`src/rtl/instr_sequencer.sv`:
```
// instr_sequencer: fetches 9-bit words from a synchronous ROM and feeds them
// to the processor over the run/done/DIN handshake. It handles the MVI
// immediate word, halt/illegal-opcode trapping, a done-timeout watchdog and
// a saturating count of retired instructions.
module instr_sequencer #(
    parameter int AW      = 5,
    parameter int TIMEOUT = 7,
    parameter int CW      = 16
) (
    input  logic          clk,
    input  logic          resetn,
    input  logic          start,
    input  logic          stop,
    input  logic [AW-1:0] start_addr,
    output logic [AW-1:0] mem_addr,
    output logic          mem_rd,
    input  logic [8:0]    mem_rdata,
    output logic [8:0]    DIN,
    output logic          run,
    input  logic          done,
    output logic          busy,
    output logic          halted,
    output logic          error,
    output logic [AW-1:0] pc,
    output logic [CW-1:0] retired
);

    localparam int TW = $clog2(TIMEOUT + 1);

    localparam logic [2:0] OP_MVI  = 3'b100;
    localparam logic [2:0] OP_HALT = 3'b111;

    typedef enum logic [2:0] {
        S_IDLE, S_FETCH, S_ISSUE, S_IMM, S_WAIT, S_HALTED, S_ERROR
    } state_t;

    state_t        state;
    logic [AW-1:0] pc_q;
    logic [CW-1:0] ret_q;
    logic          stop_pending;
    logic [TW-1:0] timer;

    logic [2:0]    op;
    logic          stop_any;
    logic          op_ill;
    logic          issue_ok;
    logic [AW-1:0] pc_inc;

    // Decode of the word currently on mem_rdata (only meaningful in ISSUE).
    assign op       = mem_rdata[8:6];
    assign stop_any = stop | stop_pending;
    assign op_ill   = (op == 3'b101) || (op == 3'b110);
    assign issue_ok = (state == S_ISSUE) && !stop_any && (op != OP_HALT) && !op_ill;
    assign pc_inc   = pc_q + 1'b1;

    assign pc      = pc_q;
    assign retired = ret_q;
    assign busy    = (state == S_FETCH) || (state == S_ISSUE) ||
                     (state == S_IMM)   || (state == S_WAIT);
    assign halted  = (state == S_HALTED);
    assign error   = (state == S_ERROR);

    // Sequencer state, program counter, watchdog timer and retire counter.
    always_ff @(posedge clk) begin
        if (!resetn) begin
            state        <= S_IDLE;
            pc_q         <= '0;
            ret_q        <= '0;
            stop_pending <= 1'b0;
            timer        <= '0;
        end else begin
            // A stop seen while busy is remembered until the next boundary;
            // every transition into IDLE below clears it again.
            if (busy && stop)
                stop_pending <= 1'b1;
            case (state)
                S_IDLE, S_HALTED, S_ERROR: begin
                    if (start) begin
                        pc_q         <= start_addr;
                        stop_pending <= 1'b0;
                        state        <= S_FETCH;
                    end
                end
                S_FETCH: begin
                    if (stop_any) begin
                        stop_pending <= 1'b0;
                        state        <= S_IDLE;
                    end else begin
                        state <= S_ISSUE;
                    end
                end
                S_ISSUE: begin
                    if (stop_any) begin
                        stop_pending <= 1'b0;
                        state        <= S_IDLE;
                    end else if (op == OP_HALT) begin
                        state <= S_HALTED;
                    end else if (op_ill) begin
                        state <= S_ERROR;
                    end else begin
                        pc_q  <= pc_inc;
                        timer <= '0;
                        state <= (op == OP_MVI) ? S_IMM : S_WAIT;
                    end
                end
                S_IMM: begin
                    pc_q  <= pc_inc;
                    state <= S_WAIT;
                end
                S_WAIT: begin
                    timer <= timer + 1'b1;
                    if (done) begin
                        if (ret_q != '1)
                            ret_q <= ret_q + 1'b1;
                        if (stop_any) begin
                            stop_pending <= 1'b0;
                            state        <= S_IDLE;
                        end else begin
                            // Next word was prefetched during WAIT: issue with no bubble.
                            state <= S_ISSUE;
                        end
                    end else if (timer == TW'(TIMEOUT - 1)) begin
                        state <= S_ERROR;
                    end
                end
                default: state <= S_IDLE;
            endcase
        end
    end

    // Handshake and ROM strobes; ISSUE/IMM forward the ROM word straight to DIN.
    always_comb begin
        run      = 1'b0;
        DIN      = '0;
        mem_rd   = 1'b0;
        mem_addr = '0;
        case (state)
            S_FETCH: begin
                mem_rd   = 1'b1;
                mem_addr = pc_q;
            end
            S_ISSUE: begin
                if (issue_ok) begin
                    run = 1'b1;
                    DIN = mem_rdata;
                    if (op == OP_MVI) begin
                        mem_rd   = 1'b1;
                        mem_addr = pc_inc;
                    end
                end
            end
            S_IMM: begin
                run = 1'b1;
                DIN = mem_rdata;
            end
            S_WAIT: begin
                run      = 1'b1;
                mem_rd   = 1'b1;
                mem_addr = pc_q;
            end
            default: ;
        endcase
    end

endmodule

```
`config.mk`:
```
export PLATFORM = ihp-sg13g2
export DESIGN_NAME = instr_sequencer
export DESIGN_NICKNAME = d
export VERILOG_FILES = /design/src/rtl/instr_sequencer.sv
export SDC_FILE = /design/constraint.sdc
export NUM_CORES = 1
export LEC_CHECK = 0
export BUFFER_PORTS_ARGS = -buffer_cell sg13g2_buf_2
export CAP_MARGIN = 0
export CORE_ASPECT_RATIO = 1.5
export CORE_MARGIN = 20
export CORE_UTILIZATION = 49
export DETAILED_ROUTE_END_ITERATION = 7
export PLACE_DENSITY_LB_ADDON = 0.12
export SETUP_SLACK_MARGIN = 0.4
export SLEW_MARGIN = 20
export SYNTH_ARGS = -nofsm -noshare
export SYNTH_HDL_FRONTEND = slang
export SYNTH_SLANG_ARGS = --single-unit
```
`constraint.sdc`:
```
create_clock -name clk -period 1.05 [get_ports clk]
set_input_delay 0.21 -clock clk [delete_from_list [all_inputs] [get_ports clk]]
set_output_delay 0.21 -clock clk [all_outputs]
set_load 0.01 [all_outputs]
```
==> key figures, run 1 <==
Yosys
  • Yosys top cell by area: dfrbpq_1
  • Sequential cell area fraction in the yosys report: between 30% and 40%
  • Synth top area cells: dfrbpq_1 39%, o21ai_1 7.0%, nor2_1 6.5%
  • Synth warn: 1
  • #FFs+latches synth: 28
  • Cell Area, Synth: 3470 sq um
  • Top-area cell type share of the netlist area: 39.5%
  • Post-Syn Instances: 247
  • Unique masters post-synth: 33
  • Synthesized area per cell: ~14 sq um
  • Primary FF master, synth: dfrbpq_1

Setup path
  • R2R Setup Slk: -0.22 ns
  • CP Launch Type: flip-flop
  • Nature of the critical path endpoint: output pin
  • FF-to-FF End: retired[13]$_SDFFE_PN0P_
  • Worst EP arrival: 1.29 ns
  • Crit path kind: flip-flop to output pin
  • Worst EP required: 0.84 ns
  • FF-to-FF Start: state[2]$_SDFFE_PN0P_
  • CP max-delay cell: dfrbpq_2
  • CP max FO: 8
  • Cell count of the worst reg-to-reg path: 8
  • Max incr delay on CP: 0.20 ns
  • Critical Path, Cell by Cell: buf_1, buf_8, buf_1, nand2b_1, a21oi_2, o21ai_1, o21ai_1, buf_2

CTS
  • # hold bufs at CTS: 0
  • Root Buffer: buf_4
  • CTS Buf Count: 5
  • Clock Latency Late Sink: 0.20 ns
  • Clock buffer depth: 2
  • H-tree depth: 2
  • CTS tree: done
  • CTS clk-pin slew, worst paths: 0.06 ns
  • Num Clock Sinks: 28

GRT
  • Initial antenna violation count: 0
  • First-pass GRT wire length: 16200 microns
  • Vias in the first global route: 2367
  • Grt ovf: 0
  • Grt peak-use layer: Metal2
  • Metal3 Use GR: 11.1%
  • GRT Metal2 Usage: 28.8%
  • Gr usage total: 9.39%
  • Metal4 usage: less than 1%
  • Pin count of the biggest net entering global routing: 9

Final layout
  • Final core occ: 91.9%
  • Most common cell after layout, fill and taps aside: buf_1
  • Share of cells above drive strength 1: between 40% and 50%
  • Most frequent cells in the layout: 73 x buf_1, 62 x buf_2, 49 x buf_8
  • Antenna diodes: 0
  • Finished Layout Cells: 453
  • Post-layout net count: 471
  • Area grow syn2layout: 77.2%

Routing
  • DRC: 0
  • Pre-antenna DRT Iters: 4
  • Via count of the routed design: approximately 2900
  • Routed Antenna Nets: 0
  • WL/cell: between 20 and 30 microns
  • Via density per instance: 6.34
  • WL final: 12700 microns
  • Initial DRC Count: 318

Power
  • Worst vdd ir: 8.23 mV
  • Pwr Density: 731 nW/um^2
  • Final Power: 4.50 mW
  • Lkg Pwr: ~110 nW

Placement
  • Post-DP HPWL: 6910 microns
  • Routability cong.: roughly 0.56
  • Placed cells: 400
  • Place WS: -0.191 ns
  • Port Buffer Count: between 50 and 60

Die
  • Initial Util: 51.9%
  • Core area: 6700 sq um
  • Die height: 143 microns
  • Die Area: ~16000 sq um
  • Taps Inserted: 0
  • Num rows: 26
  • Num ports: 59
  • Die Span X: approximately 110 microns

STA
  • Worst-Margin Slew: 0.206 ns
  • Fin crit share: 143%
  • Max Clock Freq: 667 MHz
  • Unrepaired setup endpoints after global routing: yes
  • Final TNS setup: -9.57 ns
  • Final Hold Fails: 0
  • Max-slew violations: 0
  • Post-layout min period: approximately 1.5 ns
  • Skew final: just under 0.008 ns
  • Slew margin rel.: 91.8%
  • Final setup viols: 45
  • Max-fanout violation count: 0
  • Final setup margin: -0.450 ns

Worst hold path
  • Depth of the worst hold-timing path: 3
  • Min-delay src: resetn
  • Hold crit path type: input pin to flip-flop
  • Hold EP: state[0]$_SDFFE_PN0P_

Run
  • Max-cap violations: 0

Run status
  • Failing checks: setup timing
  • Status: complete, but fails checks
## cells in the mapped netlist (3+ instances only)
library cell / n
nor2_1: 31
dfrbpq_1: 28
o21ai_1: 27
a21oi_1: 20
and2_1: 15
nand2_1: 15
nand3_1: 11
buf_1: 9
inv_1: 9
nand2b_1: 8
nor4_1: 7
nor2b_1: 6
a21o_1: 5
a22oi_1: 5
nand4_1: 5
nor3_1: 5
or2_1: 5
xnor2_1: 5
xor2_1: 5
and3_1: 4
a221oi_1: 3
## through the flow
stage                     hold slack (ns)  area, sq um
after floorplan                     0.283         3750
after global placement              0.306         4780
after detailed placement            0.326         4780
after CTS                           0.227         5830
after global routing                0.236         6160
final                               0.238         6160
## logic make-up (layout without fill, tap and decap cells)
family	count (synthesis)	count (layout)	share of synthesized area, %
AOI/OAI and AO/OA	61	61	17.3
and+or+nand+nor	122	122	32.4
other	1	28	0.209
buffers and inverters	23	202	5.33
xor gates and xnor gates	10	10	4.18
muxes	2	2	1.04
DFF	28	28	39.5
## per-layer routing
| metal | wire length (microns) | vias up |
|---|---|---|
| Metal3 | 4510 | 229 |
| Metal4 | 1420 | 3 |
| Metal1 | - | 1273 |
| Metal2 | 6750 | 1368 |
| Metal5 | 10 | - |
## registers in the layout, indices dropped and copies added, names as in the netlist
signal / count
pc: 5
retired: 16
state: 3
stop_pending: 1
timer: 3
## worst max-delay path by stage
stage | start | end | slack [ns] | cells after the start
after detailed placement | stop | mem_addr[2] | -0.19 | 7
final | state[2]$_SDFFE_PN0P_ | mem_addr[3] | -0.45 | 8
after global placement | stop | mem_addr[2] | -0.17 | 7
after floorplan | retired[0]$_SDFFE_PN0P_ | retired[10]$_SDFFE_PN0P_ | -0.06 | 6
after CTS | state[0]$_SDFFE_PN0P_ | mem_addr[1] | -0.28 | 7
after global routing | state[2]$_SDFFE_PN0P_ | mem_addr[2] | -0.54 | 6
## critical path, delay by kind of cell (launching register included)
family | cells | cell delay (ns)
AOI/OAI and AO/OA | 3 | 0.40
buffers and inverters | 4 | 0.35
DFF | 1 | 0.20
and+or+nand+nor | 1 | 0.12
## report_power, final
part	switching (mW)	total [mW]	internal, mW
clock	0.263	0.472	0.209
sequential	0.0807	1.73	1.65
combinational	1.07	2.30	1.24
## repair_timing
action / in CTS / in global routing
gates resized for setup: 97 / 36
cloned: 0 / 0
pin swaps: 40 / 23
setup buffers: 29 / 16
endpoints found under the setup margin: 68 / 68
## layout make-up
cell class	count	area, sq um
Sequential cell	28	1420
Inverter	9	50.8
Clock buffer	8	94.3
Tie cell	28	203
Timing Repair Buffer	185	2280
Multi-Input combinational cell	195	2110
Fill cell	172	543
No activity file was read; power rests on OpenSTA's default activity.
==> run 2: changes to the inputs <==
--- a/config.mk
+++ b/config.mk
@@ -7,10 +7,13 @@
 export LEC_CHECK = 0
 export BUFFER_PORTS_ARGS = -buffer_cell sg13g2_buf_2
 export CAP_MARGIN = 0
+export CELL_PAD_IN_SITES_DETAIL_PLACEMENT = 1
+export CELL_PAD_IN_SITES_GLOBAL_PLACEMENT = 2
 export CORE_ASPECT_RATIO = 1.5
 export CORE_MARGIN = 20
-export CORE_UTILIZATION = 49
+export CORE_UTILIZATION = 30
 export DETAILED_ROUTE_END_ITERATION = 7
+export MAX_ROUTING_LAYER = Metal4
 export PLACE_DENSITY_LB_ADDON = 0.12
 export SETUP_SLACK_MARGIN = 0.4
 export SLEW_MARGIN = 20
==> key figures, run 2 (synthesis results as in run 1) <==
Final layout
  • Final Cell Area: 6070 sq um (-1.4%)
  • Max reg flops: 16 (unchanged)
  • Most frequent cells in the layout: 61 x buf_1, 59 x buf_2, 50 x buf_8
  • Antenna diodes: 0 (unchanged)
  • Area grow syn2layout: 74.7%
  • Post-layout net count: 460 (-2.3%)
  • Most common cell after layout, fill and taps aside: buf_1
  • Number of filler cells placed in the layout: 806 (+370%)
  • Multi-input logic area: 2080 sq um (-1.1%)
  • Share of cells above drive strength 1: 41.3% (-0.23 points)
  • Finished Layout Cells: 441 (-2.6%)
  • FF+latch area: 1410 sq um (-0.13%)

STA
  • Max Clock Freq: 716 MHz (+7.4%)
  • Final TNS setup: -10.98 ns (-1.41 ns)
  • Post-layout min period: 1.40 ns (-0.104 ns)
  • Fin crit share: 133% (-9.9 points)
  • Slew margin rel.: 92.1% (+0.26 points)
  • Final Hold Fails: 0 (unchanged)
  • Worst-Margin Slew: 0.199 ns (-0.00650 ns)
  • Unrepaired setup endpoints after global routing: yes
  • Final setup margin: -0.346 ns (+0.104 ns)
  • Worst hold slack: 0.284 ns (+0.0457 ns)
  • Max-slew violations: 0 (unchanged)
  • Final setup viols: 47 (+4.4%)
  • Max-fanout violation count: 0 (unchanged)
  • Skew final: 0.00392 ns (-0.00388 ns)

Power
  • Lkg Pwr: 331 nW (+200%)
  • Pwr Density: 744 nW/um^2 (+1.7%)
  • Final Power: 4.52 mW (+0.31%)
  • Worst vdd ir: 8.04 mV (-2.3%)

Run
  • Max-cap violations: 0 (unchanged)

Routing
  • WL final: 10600 microns (-16%)
  • DRC: 0 (unchanged)
  • WL/cell: 24.0 microns (-14%)
  • Pre-antenna DRT Iters: 4 (unchanged)
  • Initial DRC Count: 83 (-74%)
  • Routed Antenna Nets: 0 (unchanged)
  • Via density per instance: 5.23 (-18%)
  • Via count of the routed design: 2307 (-20%)

GRT
  • Initial antenna violation count: 0 (unchanged)
  • Vias in the first global route: 2397 (+1.3%)
  • Grt ovf: 0 (unchanged)
  • Gr usage total: 9.17% (-0.22 points)
  • Pin count of the biggest net entering global routing: 9 (unchanged)
  • First-pass GRT wire length: 16300 microns (+0.53%)

Placement
  • Post-DP HPWL: 7700 microns (+11%)
  • Area after DPL: 4850 sq um (+1.4%)
  • Routability cong.: 0.605 (+7.6%)
  • Placed cells: 402 (+0.50%)
  • Port Buffer Count: 58 (unchanged)

Die
  • Die Span X: 128 microns (+18%)
  • Initial Util: 30.9% (-21 points)
  • Die height: 172 microns (+20%)
  • Core area: 11200 sq um (+68%)
  • Taps Inserted: 0 (unchanged)
  • Num ports: 59 (unchanged)
  • Die Area: 22000 sq um (+41%)
  • Num rows: 34 (+31%)

Setup path
  • Worst EP arrival: 1.19 ns (-0.10 ns)
  • Crit path kind: flip-flop to output pin
  • CP Launch Type: flip-flop
  • CP max FO: 4 (-4)
  • Worst EP required: 0.84 ns (about the same)
  • Nature of the critical path endpoint: output pin

Run status
  • Status: complete, but fails checks
  • Failing checks: setup timing

CTS
  • Root Buffer: buf_4
  • H-tree depth: 2 (unchanged)
  • CTS tree: done
  • # hold bufs at CTS: 0 (unchanged)
  • Clock Latency Late Sink: 0.20 ns (about the same)
  • Num Clock Sinks: 28 (unchanged)
  • CTS Buf Count: 5 (unchanged)
  • Clock buffer depth: 2 (unchanged)
  • CTS clk-pin slew, worst paths: 0.06 ns (about the same)

Worst hold path
  • Hold crit path type: input pin to flip-flop
run 2: cell count changes in the layout (fill, tap and decap cells not counted), moves of 2 or more:
cell     delta
buf_1      -12
buf_2       -3
and2_1      +2
and2_2      -2
buf_4       +2
nand2_1     +2
nand2_2     -2
nor4_1      +2
nor4_2      -2
run 2: report_power, final:
part / internal [mW] / switching (mW)
clock: 0.199 / 0.257
sequential: 1.65 / 0.0816
combinational: 1.31 / 1.02
run 2: final cells by class:
type | count | share of cell area, %
flip-flops and latches | 28 | 23.3
repair buffers | 174 | 36.7
clock buffers | 7 | 1.43
multi-input cells | 195 | 34.3
tie cells | 28 | 3.35
inverters | 9 | 0.837
run 2: per-layer routing:
metal / routed length (microns) / GRT usage [%] / part of all wire (%) / up-vias
Metal3: 3650 / 7.90 / 34 / 8
Metal4: 20 / 0 / 0.19 / 0
Metal1: - / - / - / 1248
Metal5: 0 / - / 0 / -
Metal2: 6930 / 20.0 / 65 / 1051
run 2: final timing paths:
path | cells past startpoint | slack, ns | to | start
worst max-delay path | 6 | -0.35 | mem_addr[2] | state[2]$_SDFFE_PN0P_
worst min-delay path | 5 | 0.28 | pc[2]$_SDFFE_PN0P_ | start_addr[2]
worst max register to register | 11 | -0.33 | retired[14]$_SDFFE_PN0P_ | state[2]$_SDFFE_PN0P_
worst min register to register | 2 | 0.33 | timer[2]$_SDFFE_PN0P_ | timer[2]$_SDFFE_PN0P_
run 2: critical path, cell delays in order (launching register included):
cell and delay (ns):
dfrbpq_2 0.20, nor4_2 0.21, nand3_1 0.16, nor2b_2 0.12, nand3_1 0.09, o21ai_1 0.10, buf_2 0.10
run 2: what timing repair did:
action / 4_1_cts / 5_1_grt
pin swaps: 37 / 12
setup endpoints to repair: 68 / 68
gates resized for setup: 104 / 17
setup buffers: 28 / 4
run 2: per-stage QoR:
stage               setup slack [ns]  utilization, %
floorplan                    -0.0624               -
global placement              -0.261            43.2
detailed placement            -0.293            43.2
CTS                           -0.350            52.6
global route                  -0.455            54.1
finish                        -0.346            54.1
==> run 3: changes to the inputs <==
--- a/config.mk
+++ b/config.mk
@@ -12,6 +12,7 @@
 export CORE_ASPECT_RATIO = 1.5
 export CORE_MARGIN = 20
 export CORE_UTILIZATION = 30
+export CTS_BUF_LIST = sg13g2_buf_16
 export DETAILED_ROUTE_END_ITERATION = 7
 export MAX_ROUTING_LAYER = Metal4
 export PLACE_DENSITY_LB_ADDON = 0.12
==> key figures, run 3 (synthesis results as in run 1) <==
CTS
  • CTS clk-pin slew, worst paths: 0.03 ns (-0.03 ns)
  • # hold bufs at CTS: 0 (unchanged)
  • Clock buffer depth: 2 (unchanged)
  • Root Buffer: buf_16
  • Clock Latency Late Sink: 0.14 ns (-0.06 ns)
  • Num Clock Sinks: 28 (unchanged)
  • H-tree depth: 2 (unchanged)
  • CTS Buf Count: 5 (unchanged)
  • CTS tree: done

Routing
  • Via count of the routed design: 2316 (+0.39%)
  • Routed Antenna Nets: 0 (unchanged)
  • Length of routed wiring on Metal2: 6960 microns (+0.42%)
  • Metal4 wire len: 176 microns (+780%)
  • Top sig layer: Metal4
  • DRC: 0 (unchanged)
  • Via density per instance: 5.15 (-1.6%)
  • Pre-antenna DRT Iters: 4 (unchanged)
  • Initial DRC Count: 101 (+22%)
  • Wire length on Metal3: 3690 microns (+1.2%)
  • WL/cell: 24.1 microns (+0.14%)
  • WL final: 10800 microns (+2.2%)

Final layout
  • Post-layout net count: 469 (+2.0%)
  • Max reg flops: 16 (unchanged)
  • Area grow syn2layout: 83.6%
  • Finished Layout Cells: 450 (+2.0%)
  • Most frequent cells in the layout: 68 x buf_1, 55 x buf_8, 54 x buf_2
  • Most common cell after layout, fill and taps aside: buf_1
  • Antenna diodes: 0 (unchanged)
  • Share of cells above drive strength 1: 39.8% (-1.5 points)

Power
  • Final Power: 5.28 mW (+17%)
  • Comb power frac: 47.2% (-4.4 points)
  • Worst vdd ir: 5.29 mV (-34%)
  • Part of the power in registers: 33.2% (-5.1 points)
  • Sw Pwr: 1.48 mW (+9.0%)
  • Clk network pwr share: 19.6% (+9.5 points)
  • Power Internal: 3.81 mW (+20%)
  • Pwr Density: 828 nW/um^2 (+11%)
  • Lkg Pwr: 319 nW (-3.7%)
  • Switching share of total power: 27.9% (-2.1 points)

STA
  • Final setup margin: -0.281 ns (+0.0651 ns)
  • Worst hold slack: 0.320 ns (+0.0365 ns)
  • Worst-Margin Slew: 0.205 ns (+0.00560 ns)
  • Max-slew violations: 0 (unchanged)
  • Max-fanout violation count: 0 (unchanged)
  • Skew final: 0.00259 ns (-0.00132 ns)
  • Fin crit share: 127% (-6.2 points)
  • Final Hold Fails: 0 (unchanged)
  • Final setup viols: 46 (-2.1%)
  • Slew margin rel.: 91.8% (-0.22 points)
  • Final TNS setup: -6.62 ns (+4.35 ns)
  • Max Clock Freq: 751 MHz (+4.9%)
  • Post-layout min period: 1.33 ns (-0.0651 ns)
  • Unrepaired setup endpoints after global routing: yes

Placement
  • Place WS: -0.293 ns (unchanged)
  • Placed cells: 402 (unchanged)
  • Routability cong.: 0.605 (unchanged)
  • Post-DP HPWL: 7700 microns (unchanged)
  • Port Buffer Count: 58 (unchanged)

Setup path
  • Nature of the critical path endpoint: output pin
  • Crit path kind: flip-flop to output pin
  • Worst EP arrival: 1.12 ns (-0.07 ns)
  • Worst EP required: 0.84 ns (about the same)
  • R2R Setup Slk: -0.23 ns (+0.10 ns)
  • CP Launch Type: flip-flop
  • CP max FO: 4 (unchanged)

Die
  • Die Area: 22000 sq um (unchanged)
  • Die height: 172 microns (unchanged)
  • Num ports: 59 (unchanged)
  • Num rows: 34 (unchanged)
  • Core area: 11200 sq um (unchanged)
  • Initial Util: 30.9% (unchanged)
  • Taps Inserted: 0 (unchanged)
  • Die Span X: 128 microns (unchanged)

Run status
  • Failing checks: setup timing
  • Status: complete, but fails checks

GRT
  • First-pass GRT wire length: 16600 microns (+2.1%)
  • Vias in the first global route: 2435 (+1.6%)
  • Grt ovf: 0 (unchanged)
  • Initial antenna violation count: 0 (unchanged)
  • Pin count of the biggest net entering global routing: 9 (unchanged)
  • Gr usage total: 9.29% (+0.12 points)

Run
  • Max-cap violations: 0 (unchanged)

Worst hold path
  • Hold crit path type: flip-flop to flip-flop
## run 3: changes by cell type in the layout (fill, tap and decap cells not counted), moves of 2 or more
cell and delta:
nor2_1 +2, a21oi_1 +3, buf_2 -5, a21oi_2 -3, buf_1 +7, buf_8 +5, nor2_2 -2, inv_1 +2
buf_4 -6, buf_16 +6
## run 3: metrics by stage
stage	area (sq um)	util (%)
after global placement	4850	43.2
after floorplan	3750	-
after CTS	6130	54.6
after detailed placement	4850	43.2
after global routing	6380	56.8
final	6380	56.8
## run 3: worst max-delay path, stage by stage, from the launching register on
cell      delay, ns
dfrbpq_2       0.18
nor4_2         0.17
buf_1          0.12
nand3_1        0.11
nor2b_2        0.11
nand3_1        0.09
o21ai_1        0.10
buf_2          0.10
## run 3: power by group through the flow
stage / Sequential (mW) / Clock (mW) / Combinational (mW)
after global placement: 1.72 / 0 / 1.60
after detailed placement: 1.72 / 0 / 1.62
after global routing: 1.76 / 1.10 / 2.70
final: 1.75 / 1.03 / 2.50
after floorplan: 1.73 / 0 / 0.930
after CTS: 1.75 / 1.05 / 2.26
## run 3: final cells by class
type / count / area (sq um)
Clock inverter: 2 / 10.9
Fill cell: 784 / 4850
Clock buffer: 5 / 227
Timing Repair Buffer: 183 / 2400
Sequential cell: 28 / 1420
Multi-Input combinational cell: 195 / 2070
Tie cell: 28 / 203
Inverter: 9 / 50.8
## run 3: final timing paths
check / start / end / depth (start not counted)
max: state[2]$_SDFFE_PN0P_ / mem_addr[2] / 7
min: retired[12]$_SDFFE_PN0P_ / retired[12]$_SDFFE_PN0P_ / 2
max reg2reg: state[2]$_SDFFE_PN0P_ / retired[12]$_SDFFE_PN0P_ / 10
min reg2reg: retired[12]$_SDFFE_PN0P_ / retired[12]$_SDFFE_PN0P_ / 2
## run 3: routing by layer
| layer | track usage, % | vias to the layer above |
|---|---|---|
| Metal1 | - | 1264 |
| Metal4 | 0 | 0 |
| Metal3 | 8.00 | 22 |
| Metal5 | - | - |
| Metal2 | 20.3 | 1030 |
## run 3: repair_timing
action                     CTS  global route
pin swaps                   41            11
gates resized for setup    111            20
setup endpoints to repair   67            68
setup buffers               28            13
